===== src/rtl/wave_synth.sv =====
// Sample-rate waveform synthesiser: phase accumulator, shape, gain, LFSR noise
// and saturation, producing one 8-bit unsigned sample every SAMPLE_DIV clocks.
module wave_synth #(
    parameter int unsigned SAMPLE_DIV = 50,
    parameter logic [15:0] LFSR_SEED  = 16'hACE1
) (
    input  logic       clk,
    input  logic       rst_n,
    input  logic [3:0] amp_factor,
    input  logic [3:0] freq_factor,
    input  logic [4:0] noise_amp_factor,
    input  logic [1:0] wave_sel,
    input  logic       noise_en,
    output logic [7:0] sample,
    output logic       sample_valid,
    output logic       phase_wrap
);
    localparam int unsigned   CW      = (SAMPLE_DIV > 2) ? $clog2(SAMPLE_DIV) : 1;
    localparam logic [CW-1:0] CNT_MAX = CW'(SAMPLE_DIV - 1);

    logic [CW-1:0] cnt_q, cnt_d;
    logic          tick;

    // Stage 0: phase, LFSR and a snapshot of the controls for this sample
    logic [15:0] phase_q, lfsr_q, lfsr_d;
    logic        wrap0_q, v0_q;
    logic [3:0]  amp0_q;
    logic [4:0]  namp0_q;
    logic [1:0]  sel0_q;
    logic        nen0_q;
    logic [4:0]  freq_inc;
    logic [16:0] phase_sum;

    // Stage 1: shape and gain
    logic [7:0]         p, u, s8;
    logic signed [12:0] amp_prod, amp_shr, noise_prod, noise_shr;
    logic [8:0]         a_d, a1_q;
    logic [7:0]         nz_d, nz1_q;
    logic               wrap1_q, v1_q;

    // Stage 2: sum and saturate
    logic signed [10:0] sum_d;
    logic [7:0]         sat_d, sample_q;
    logic               sample_valid_q, phase_wrap_q;

    assign tick      = (cnt_q == CNT_MAX);
    assign cnt_d     = tick ? '0 : cnt_q + 1'b1;
    assign freq_inc  = {1'b0, freq_factor} + 5'd1;
    assign phase_sum = {1'b0, phase_q} + {6'b0, freq_inc, 6'b0};
    assign lfsr_d    = lfsr_q[0] ? ((lfsr_q >> 1) ^ 16'hB400) : (lfsr_q >> 1);

    always_ff @(posedge clk or negedge rst_n) begin
        if (!rst_n) begin
            cnt_q   <= '0;
            phase_q <= '0;
            lfsr_q  <= LFSR_SEED;
            wrap0_q <= 1'b0;
            v0_q    <= 1'b0;
            amp0_q  <= '0;
            namp0_q <= '0;
            sel0_q  <= '0;
            nen0_q  <= 1'b0;
        end else begin
            cnt_q <= cnt_d;
            v0_q  <= tick;
            if (tick) begin
                phase_q <= phase_sum[15:0];
                wrap0_q <= phase_sum[16];
                lfsr_q  <= lfsr_d;
                amp0_q  <= amp_factor;
                namp0_q <= noise_amp_factor;
                sel0_q  <= wave_sel;
                nen0_q  <= noise_en;
            end
        end
    end

    always_comb begin
        p = phase_q[15:8];
        u = 8'd128;
        case (sel0_q)
            2'b00:   u = p[7] ? ~{p[6:0], 1'b0} : {p[6:0], 1'b0};
            2'b01:   u = p[7] ? 8'd0 : 8'd255;
            2'b10:   u = p;
            default: u = 8'd128;
        endcase
    end

    // u - 128 in two's complement is u with the msb inverted
    assign s8         = {~u[7], u[6:0]};
    assign amp_prod   = $signed({{5{s8[7]}}, s8}) * $signed({9'b0, amp0_q});
    assign amp_shr    = amp_prod >>> 3;
    assign noise_prod = $signed({{5{lfsr_q[7]}}, lfsr_q[7:0]}) * $signed({8'b0, namp0_q});
    assign noise_shr  = noise_prod >>> 5;
    assign a_d        = amp_shr[8:0];
    assign nz_d       = nen0_q ? noise_shr[7:0] : 8'd0;

    always_ff @(posedge clk or negedge rst_n) begin
        if (!rst_n) begin
            a1_q    <= '0;
            nz1_q   <= '0;
            wrap1_q <= 1'b0;
            v1_q    <= 1'b0;
        end else begin
            v1_q <= v0_q;
            if (v0_q) begin
                a1_q    <= a_d;
                nz1_q   <= nz_d;
                wrap1_q <= wrap0_q;
            end
        end
    end

    assign sum_d = $signed({{2{a1_q[8]}}, a1_q}) + $signed({{3{nz1_q[7]}}, nz1_q}) + 11'sd128;

    always_comb begin
        sat_d = sum_d[7:0];
        if (sum_d[10]) begin
            sat_d = 8'd0;
        end else if (sum_d[9:8] != 2'b00) begin
            sat_d = 8'd255;
        end
    end

    always_ff @(posedge clk or negedge rst_n) begin
        if (!rst_n) begin
            sample_q       <= 8'd128;
            sample_valid_q <= 1'b0;
            phase_wrap_q   <= 1'b0;
        end else begin
            sample_valid_q <= v1_q;
            phase_wrap_q   <= v1_q & wrap1_q;
            if (v1_q) begin
                sample_q <= sat_d;
            end
        end
    end

    assign sample       = sample_q;
    assign sample_valid = sample_valid_q;
    assign phase_wrap   = phase_wrap_q;
endmodule


===== config.mk =====
export PLATFORM = ihp-sg13g2
export DESIGN_NAME = wave_synth
export DESIGN_NICKNAME = d
export VERILOG_FILES = /design/src/rtl/wave_synth.sv
export SDC_FILE = /design/constraint.sdc
export NUM_CORES = 1
export LEC_CHECK = 0
export ABC_AREA = 1
export BUFFER_PORTS_ARGS = -buffer_cell sg13g2_buf_4
export CORE_ASPECT_RATIO = 0.7
export CORE_UTILIZATION = 63
export CTS_CLUSTER_DIAMETER = 100
export DETAILED_ROUTE_END_ITERATION = 6
export GPL_TIMING_DRIVEN = 0
export PLACE_DENSITY = 0.81
export SLEW_MARGIN = 40
export SYNTH_ARGS = -nofsm -noshare
export SYNTH_HDL_FRONTEND = slang
export SYNTH_SLANG_ARGS = --single-unit

===== constraint.sdc =====
create_clock -name clk -period 3.1 [get_ports clk]
set_clock_uncertainty 0.2 [all_clocks]
set_input_delay 0.31 -clock clk [delete_from_list [all_inputs] [get_ports clk]]
set_output_delay 0.31 -clock clk [all_outputs]
set_load 0.1 [all_outputs]

# Yosys cells after proc, flatten, opt, wreduce, memory -nomap -nowiden
# Cells that the tools add are included.
# totals
regBits,81
in_bits,18
out_inout_bits,10
wordCells,40
# classes
addsub,5
n_mul,2
n_eq_ne,3
n_mux,8
bitwise,4
reduce_logical,2
# op_table
operator,n
$mux W8,5
$pmux W8 S3,1
$add A16 B11 Y17,1
$mux W16,1
$mul A8 B6 Y13,1
$mul A8 B5 Y12,1
$add A10 B9 Y11 const B,1
$add A9 B8 Y10,1
$not A8 Y8,1
$add A6 B1 Y6 const B,1
$eq A6 B6 Y1 const B,1
$mux W6,1
$add A4 B1 Y5 const B,1
$not A3 Y4,1
$eq A2 B1 Y1 const B,1
$eq A2 B2 Y1 const B,1
$logic_not A2 Y1,1
$reduce_bool A2 Y1,1
$and A1 B1 Y1,1
$not A1 Y1,1

# Longest topological paths before layout
# Gate-level depths: netlist of run 1.
# depth
depth_word,5
mapped_depth,28
ltp_nobuf,28

# Worst setup path after synthesis of run 1
# OpenSTA, ideal clock, no wires.
# synth_path
path_type,reg-to-reg
from,register phase_q[15]
to,register a1_q[7]
setup_time_ns,0.119
arrival_ns,1.886
required_ns,2.781
path_slack_ns,0.895
stages_incl_launch_ff,18
n_path_buf,1
synth_period_minus_slack_ns,2.205
path_cell_list,dfrbpq_1 > buf_16 > xor2_1 > a221oi_1 > nor2_2 > nor3_2 > xor2_1 > xor2_1 > xor2_1 > xor2_1 > xor2_1 > nand2_2 > nand2_2 > nand2_2 > nand2_1 > nand2_2 > nand3_1 > nand2_1
# synth_between
elab_chain_len,4
elab_cells_between_ends,5
classes_between,mul (1); mux (3); bitwise (1)
# synth_rtl
item,line,source
"start, declared",25,"logic [15:0] phase_q, lfsr_q, lfsr_d;"
"start signal, assigned",67,phase_q <= phase_sum[15:0];
"$mux W8, on equally long branches","83, 82",
$pmux W8 S3 (*),81,case (sel0_q)
$not A1 Y1,90,"assign s8 = {~u[7], u[6:0]};"
$mul A8 B5 Y12 (*),91,"assign amp_prod = $signed({{5{s8[7]}}, s8}) * $signed({9'b0, amp0_q});"
"end signal, assigned",100,a1_q <= '0;
"end signal, assigned",107,a1_q <= a_d;
"end, declared",37,"logic [8:0] a_d, a1_q;"
# Every way passes the cells marked *; elsewhere a longest branch is shown, timed or not.
# A chain may end at the register's enable or synchronous reset.

# Worst setup path in the final report of run 1
# Ends and elaborated chain as after synthesis.

==> results.md, run 1 <==
* Status: finished, violations left
* Failing checks: max-fanout violations
* Worst-margin pin slew at 0.352 ns
* #FFs+latches synth at 75
* Syn Nets at 819
* CP most frequent cell: nand2_2
* Antenna violations before repair at 0
* PwrDens at 222 mW/mm^2
* DIE HEIGHT at 143 um
* Synth Instances at 801
* Final ANT Viol Nets at 0
* Synthesis Warnings at 1
* Main area contributors after synthesis: dfrbpq_1, xnor2_1, nand2_1
* Worst reg-to-reg path cell count at 26
* Unique cell type count in the Yosys netlist at 32
* Clock buffers created by TritonCTS at 17
* Critical path peak fanout at 8
* GP Congestion at 0.484
* Final WL at 18000 um
* Worst flop-to-flop path endpoint: a1_q[7]
* Resized cells post-CTS at 0
* Worst skew pair latency at 0.29 ns
* Hold WC Path Type: reg -> reg
* Final #Nets at 900
* Routed len/inst at 20.4 um
* VDD IR-drop max at 4.88 mV
* Post-CTS Repair Setup Buffers at 0
* Setup crit end kind: flip-flop
* Setup violations, final at 0
* Total GRT Usage at 9.56%
* Layout area overhead at 14.5%
* GRT overflow at 0
* PortBufs at 27
* Design area at 0.0120 sq mm
* I/O Pins at 28
* Vias in the first global route at 5238
* R2r startpoint: phase_q[15]
* First drt pass iteration count at 4
* Top_reg_cell synth: dfrbpq_1
* Synthesized area per cell at 13.1 sq um
* Final Critical Period at 2.70 ns
* CORE AREA at 0.0163 sq mm
* Routed vias/inst at 5.83
* Share of layout cells above drive strength 1 at 12.0%
* Slowest CP cell: dfrbpq_1
* Critical path type: reg -> reg
* Max-fanout violation count at 1
* DRC at 0
* TNS Setup at 0 ns
* CTS sink count at 75
* Final Max Slew Viols at 0
* Largest area contributor in the netlist: dfrbpq_1
* Max transition margin at 86.0%
* Clock Path Buffers at 2
* Tapcell count at 0
* Clock transition at the registers of the reported paths at 0.03 ns
* HPWL Detailed at 14000 um
* Worst setup path start: phase_q[15]
* Worst Setup EP: a1_q[7]
* Initial DRC Count at 343
* Synthesized area at 0.0105 sq mm
* Cell Area, Placed at 0.0111 sq mm
* Period utilisation layout at 87.1%
* First-pass GRT wire length at 30700 um
* H-tree depth at 4
* Largest net degree at the start of global routing at 17
* Die area at 0.0271 sq mm
* Area fraction of the dominant cell type after synthesis at 35.0%
* TritonCTS clock tree: built
* Req. time, crit path at 3.08 ns
* Final hold viol count at 0
* CP arrival at 2.68 ns
* RSZ-0062 raised after global routing: false
* Diodes inserted at 0
* Initial Util at 64.6%
* CP peak stage delay at 0.23 ns
* CP startpoint kind: flip-flop
* LEAKAGE at 350 nW
* Max Clock Freq at 0.371 GHz
* Root buf cell: buf_8
* MaxCap Viol Count at 0
* DR vias at 5160
* Row count at 28
* Die Wd at 189 um
* Sequential fraction of the synthesis area at 35.0%
* Reg2reg setup slack at 0.40 ns
## Yosys cell counts, types with 2 or more instances
library cell	number
buf_8	7
nor3_1	9
a21oi_2	2
nand2_2	24
a221oi_1	3
nand2_1	141
mux2_1	3
inv_1	89
nor3_2	2
buf_1	13
o21ai_1	65
a22oi_1	5
inv_2	8
and2_1	6
a21o_1	11
buf_2	3
nand3b_1	2
nor2_1	85
nor2_2	10
a21oi_1	47
nor2b_2	2
nand2b_1	19
xnor2_1	74
nand2b_2	2
xor2_1	45
nor2b_1	12
dfrbpq_1	75
nand3_1	32
nor4_1	2
## layout by cell type (no fill, tap or decap)
cell type | synthesis | final
xor2_1 | 45 | 45
xnor2_1 | 74 | 74
nand3b_1 | 2 | 2
nand4_1 | 1 | 1
and2_1 | 6 | 6
a21oi_1 | 47 | 47
nor2_2 | 10 | 10
nor3_1 | 9 | 9
nand2b_2 | 2 | 2
inv_8 | 1 | 1
a21oi_2 | 2 | 2
nand2_2 | 24 | 24
dlygate4sd3_1 | 0 | 11
buf_4 | 0 | 27
nor2b_1 | 12 | 12
nor2_1 | 85 | 85
nand3_1 | 32 | 32
nor3_2 | 2 | 2
nor2b_2 | 2 | 2
inv_1 | 89 | 94
buf_1 | 13 | 37
mux2_1 | 3 | 3
a22oi_1 | 5 | 5
inv_2 | 8 | 8
o21ai_1 | 65 | 65
buf_16 | 1 | 17
nor4_1 | 2 | 2
a21o_1 | 11 | 11
a221oi_1 | 3 | 3
buf_8 | 7 | 8
nand2_1 | 141 | 141
dfrbpq_1 | 75 | 75
nand2b_1 | 19 | 19
buf_2 | 3 | 3
## critical path: cells and delay by family, from the launching register on
kind | cells | cell delay [ns]
xor gates and xnor gates | 1 | 0.17
and+or+nand+nor | 19 | 1.31
AOI/OAI and AO/OA | 3 | 0.31
buffers and inverters | 3 | 0.36
DFF | 1 | 0.23
## flip-flops by register name, indices dropped and copies added, names as in the netlist
register	count
a1_q	9
amp0_q	4
cnt_q	6
lfsr_q	16
namp0_q	5
nen0_q	1
nz1_q	8
phase_q	10
phase_wrap	1
sample	8
sample_valid	1
sel0_q	2
v0_q	1
v1_q	1
wrap0_q	1
wrap1_q	1
## worst min-delay path by stage
stage | depth (start not counted) | from | endpoint
finish | 0 | v1_q | sample_valid
global route | 3 | noise_amp_factor[3] | namp0_q[3]
CTS | 3 | noise_amp_factor[3] | namp0_q[3]
detailed placement | 0 | v1_q | sample_valid
global placement | 0 | v1_q | sample_valid
floorplan | 0 | v1_q | sample_valid
## power by group
group | internal, W | switching [W]
Combinational | 0.000118 | 0.000151
Sequential | 0.00130 | 0.00000487
Clock | 0.000776 | 0.000322
Total | 0.00219 | 0.000478
## through the flow
| stage | cells | power, W | hold slack (ns) | worst slack [ns] | util, % |
|---|---|---|---|---|---|
| finish | 885 | 0.00267 | 0.0124 | 0.401 | 73.9 |
| detailed placement | 852 | 0.00157 | -0.00229 | 0.447 | 68.0 |
| global placement | 828 | 0.00155 | -0.00360 | 0.703 | 67.0 |
| floorplan | 801 | 0.00151 | -0.00893 | 0.895 | - |
| global route | 885 | 0.00275 | 0.00686 | 0.166 | 73.9 |
| CTS | 885 | 0.00268 | 0.00733 | 0.405 | 73.9 |
## kinds of logic after synthesis
group                  Yosys count  synth area share (%)
AO/OA/AOI/OAI                  133                  12.2
XOR/XNOR                       119                  16.5
flip-flops                      75                  35.0
AND/OR/NAND/NOR                349                  27.3
multiplexers                     3                 0.519
buffers and inverters          122                  8.51
## final cells by class
type | count | area [sq um]
repair buffers | 62 | 746
clock inverters | 5 | 27.2
inverters | 98 | 561
multi-input cells | 604 | 5930
fillers | 743 | 4240
flip-flops and latches | 75 | 3670
plain buffers | 24 | 332
clock buffers | 17 | 749
## per-layer routing
metal,routed length [um],vias up,track usage (%)
Metal1,-,2744,-
Metal2,9700,2315,24.8
Metal3,7800,98,14.8
Metal4,491,3,0.104
Metal5,36,-,0
## what timing repair did
action                     4_1_cts  5_1_grt
setup endpoints to repair        0        0
hold endpoints to repair        11        0
hold buffers                    11        0
(Power assumes the default switching activity.)
==> run 2: changes to the inputs <==
--- a/config.mk
+++ b/config.mk
@@ -7,8 +7,10 @@
 export LEC_CHECK = 0
 export ABC_AREA = 1
 export BUFFER_PORTS_ARGS = -buffer_cell sg13g2_buf_4
+export CELL_PAD_IN_SITES_DETAIL_PLACEMENT = 1
+export CELL_PAD_IN_SITES_GLOBAL_PLACEMENT = 1
 export CORE_ASPECT_RATIO = 0.7
-export CORE_UTILIZATION = 63
+export CORE_UTILIZATION = 49
 export CTS_CLUSTER_DIAMETER = 100
 export DETAILED_ROUTE_END_ITERATION = 6
 export GPL_TIMING_DRIVEN = 0
==> run 2 against run 1 <==
The flow still finishes with violations (max-fanout violations). Register-to-register slack lost 0.03 ns. Die area grew 22%. Clock power is essentially flat. Sequential share of layout area is essentially flat. Sequential power is essentially flat.
==> results.md, run 2 (synthesized netlist as in run 1, its figures left out) <==
* Failing checks: max-fanout violations
* Die Wd at 210 um
* HPWL Detailed at 16200 um
* Hold Path Stages at 0
* Family with the most delay on the worst path: XOR/XNOR gates
* CTS sink count at 75
* Hold WC Path Type: reg -> reg
* Buffer and inverter count on the worst path at 4
* Final Critical Period at 2.73 ns
* CP peak stage delay at 0.23 ns
* First-pass GRT wire length at 34500 um
* Final ANT Viol Nets at 0
* Critical path type: reg -> reg
* Critical path peak fanout at 8
* Post-Place Worst Slack at 0.389 ns
* Routed len/inst at 23.0 um
* Status: finished, violations left
* MaxCap Viol Count at 0
* CORE AREA at 0.0211 sq mm
* Filler cells at 1500
* Clock Path Buffers at 2
* Hold Crit Start: v1_q
* Worst skew pair latency at 0.29 ns
* Worst-margin pin slew at 0.377 ns
* Max transition margin at 85.0%
* TNS Setup at 0 ns
* Req. time, crit path at 3.08 ns
* Root buf cell: buf_8
* Final WL at 20400 um
* Final Max Slew Viols at 0
* Hold Path Sink: sample_valid
* First drt pass iteration count at 4
* Row count at 32
* TritonCTS clock tree: built
* VDD IR-drop max at 4.39 mV
* Largest register FFs at 16
* Initial DRC Count at 200
* Top Registers: lfsr_q (16), phase_q (10), a1_q (9)
* Commonest cells after routing, fill and taps aside: nand2_1, inv_1, nor2_1
* Share of layout cells above drive strength 1 at 12.0%
* R2r startpoint: phase_q[15]
* GP Congestion at 0.472
* Final hold viol count at 0
* CP most frequent cell: nand2_2
* Max Clock Freq at 0.366 GHz
* Largest Register: lfsr_q
* CP startpoint kind: flip-flop
* Worst reg-to-reg path cell count at 21
* I/O Pins at 28
* PortBufs at 27
* Period utilisation layout at 88.1%
* H-tree depth at 4
* Tapcell count at 0
* Layout area overhead at 14.4%
* Die area at 0.0330 sq mm
* Antenna violations before repair at 0
* Critical path cell sequence: buf_16 > buf_1 > inv_1 > a21oi_1 > a221oi_1 > buf_1 > nor2_2 > xnor2_1 > xor2_1 > xor2_1 > xor2_1 > xor2_1 > nand2_2 > nand2_2 > nand2_2 > nand2_2 > nand2_2 > nand2_1 > nand2_2 > nand3_1 > nand2_1
* Final #Nets at 900
* Clock transition at the registers of the reported paths at 0.03 ns
* Commonest non-fill, non-tap cell in the layout: nand2_1
* DRC at 0
* Largest net degree at the start of global routing at 17
* Setup crit end kind: flip-flop
* DR vias at 5039
* Worst flop-to-flop path endpoint: a1_q[7]
* Initial Util at 49.8%
* Total GRT Usage at 8.89%
* GRT overflow at 0
* Clock buffers created by TritonCTS at 17
* RSZ-0062 raised after global routing: false
* Worst setup margin at 0.369 ns
* LEAKAGE at 547 nW
* PwrDens at 223 mW/mm^2
* DIE HEIGHT at 157 um
* Routed vias/inst at 5.69
* Max-fanout violation count at 1
* CP arrival at 2.71 ns
* Setup violations, final at 0
* Reg2reg setup slack at 0.37 ns
* Slowest CP cell: dfrbpq_1
* Vias in the first global route at 5544
* Diodes inserted at 0
* Final Util at 57.0%
==> run 2: through the flow <==
stage / area, sq um / instances / power [W] / hold WS, ns
5_1_grt: 12000 / 885 / 0.00276 / 0.00869
2_1_floorplan: 10500 / 801 / 0.00151 / -0.00893
6_report: 12000 / 885 / 0.00268 / 0.0125
3_5_place_dp: 11100 / 853 / 0.00158 / 0.00582
3_3_place_gp: 10900 / 828 / 0.00156 / -0.00565
4_1_cts: 12000 / 884 / 0.00269 / 0.00189
==> run 2: timing repair <==
| item | in CTS | in global routing |
|---|---|---|
| setup buffers | 0 | 0 |
| hold buffers | 9 | 1 |
| endpoints found under the setup margin | 0 | 0 |
| endpoints found under the hold margin | 9 | 1 |
| gates resized for setup | 0 | 0 |
==> run 2: area by class of cell <==
cell class / count / area [sq um] / share of cell area, %
buffer: 24 / 332 / 2.77
clock buffer: 17 / 749 / 6.24
clock inverter: 5 / 27.2 / 0.227
inverter: 98 / 561 / 4.67
multi-input combinational: 604 / 5930 / 49.4
sequential: 75 / 3670 / 30.6
timing repair buffer: 62 / 737 / 6.13
==> run 2: where the power goes <==
| part | internal [W] | switching, W |
|---|---|---|
| Clock | 0.000776 | 0.000328 |
| Sequential | 0.00130 | 0.00000491 |
| Combinational | 0.000117 | 0.000156 |
| Total | 0.00219 | 0.000489 |
==> run 2: metal layers <==
metal | wire length, um | GRT usage, % | part of all wire [%]
Metal2 | 11000 | 22.6 | 54
Metal3 | 9160 | 14.1 | 45
Metal4 | 187 | 0 | 0.92
Metal5 | 0 | 0 | 0
==> run 2: how the worst max path moves through the flow <==
stage                start      end  slack (ns)  cells after the start
2_1_floorplan  phase_q[15]  a1_q[7]        0.89                     17
3_3_place_gp   phase_q[15]  a1_q[7]        0.67                     17
3_5_place_dp   phase_q[15]  a1_q[7]        0.39                     21
4_1_cts        phase_q[15]  a1_q[7]        0.37                     21
5_1_grt        phase_q[15]  a1_q[7]        0.12                     21
6_report       phase_q[15]  a1_q[7]        0.37                     21
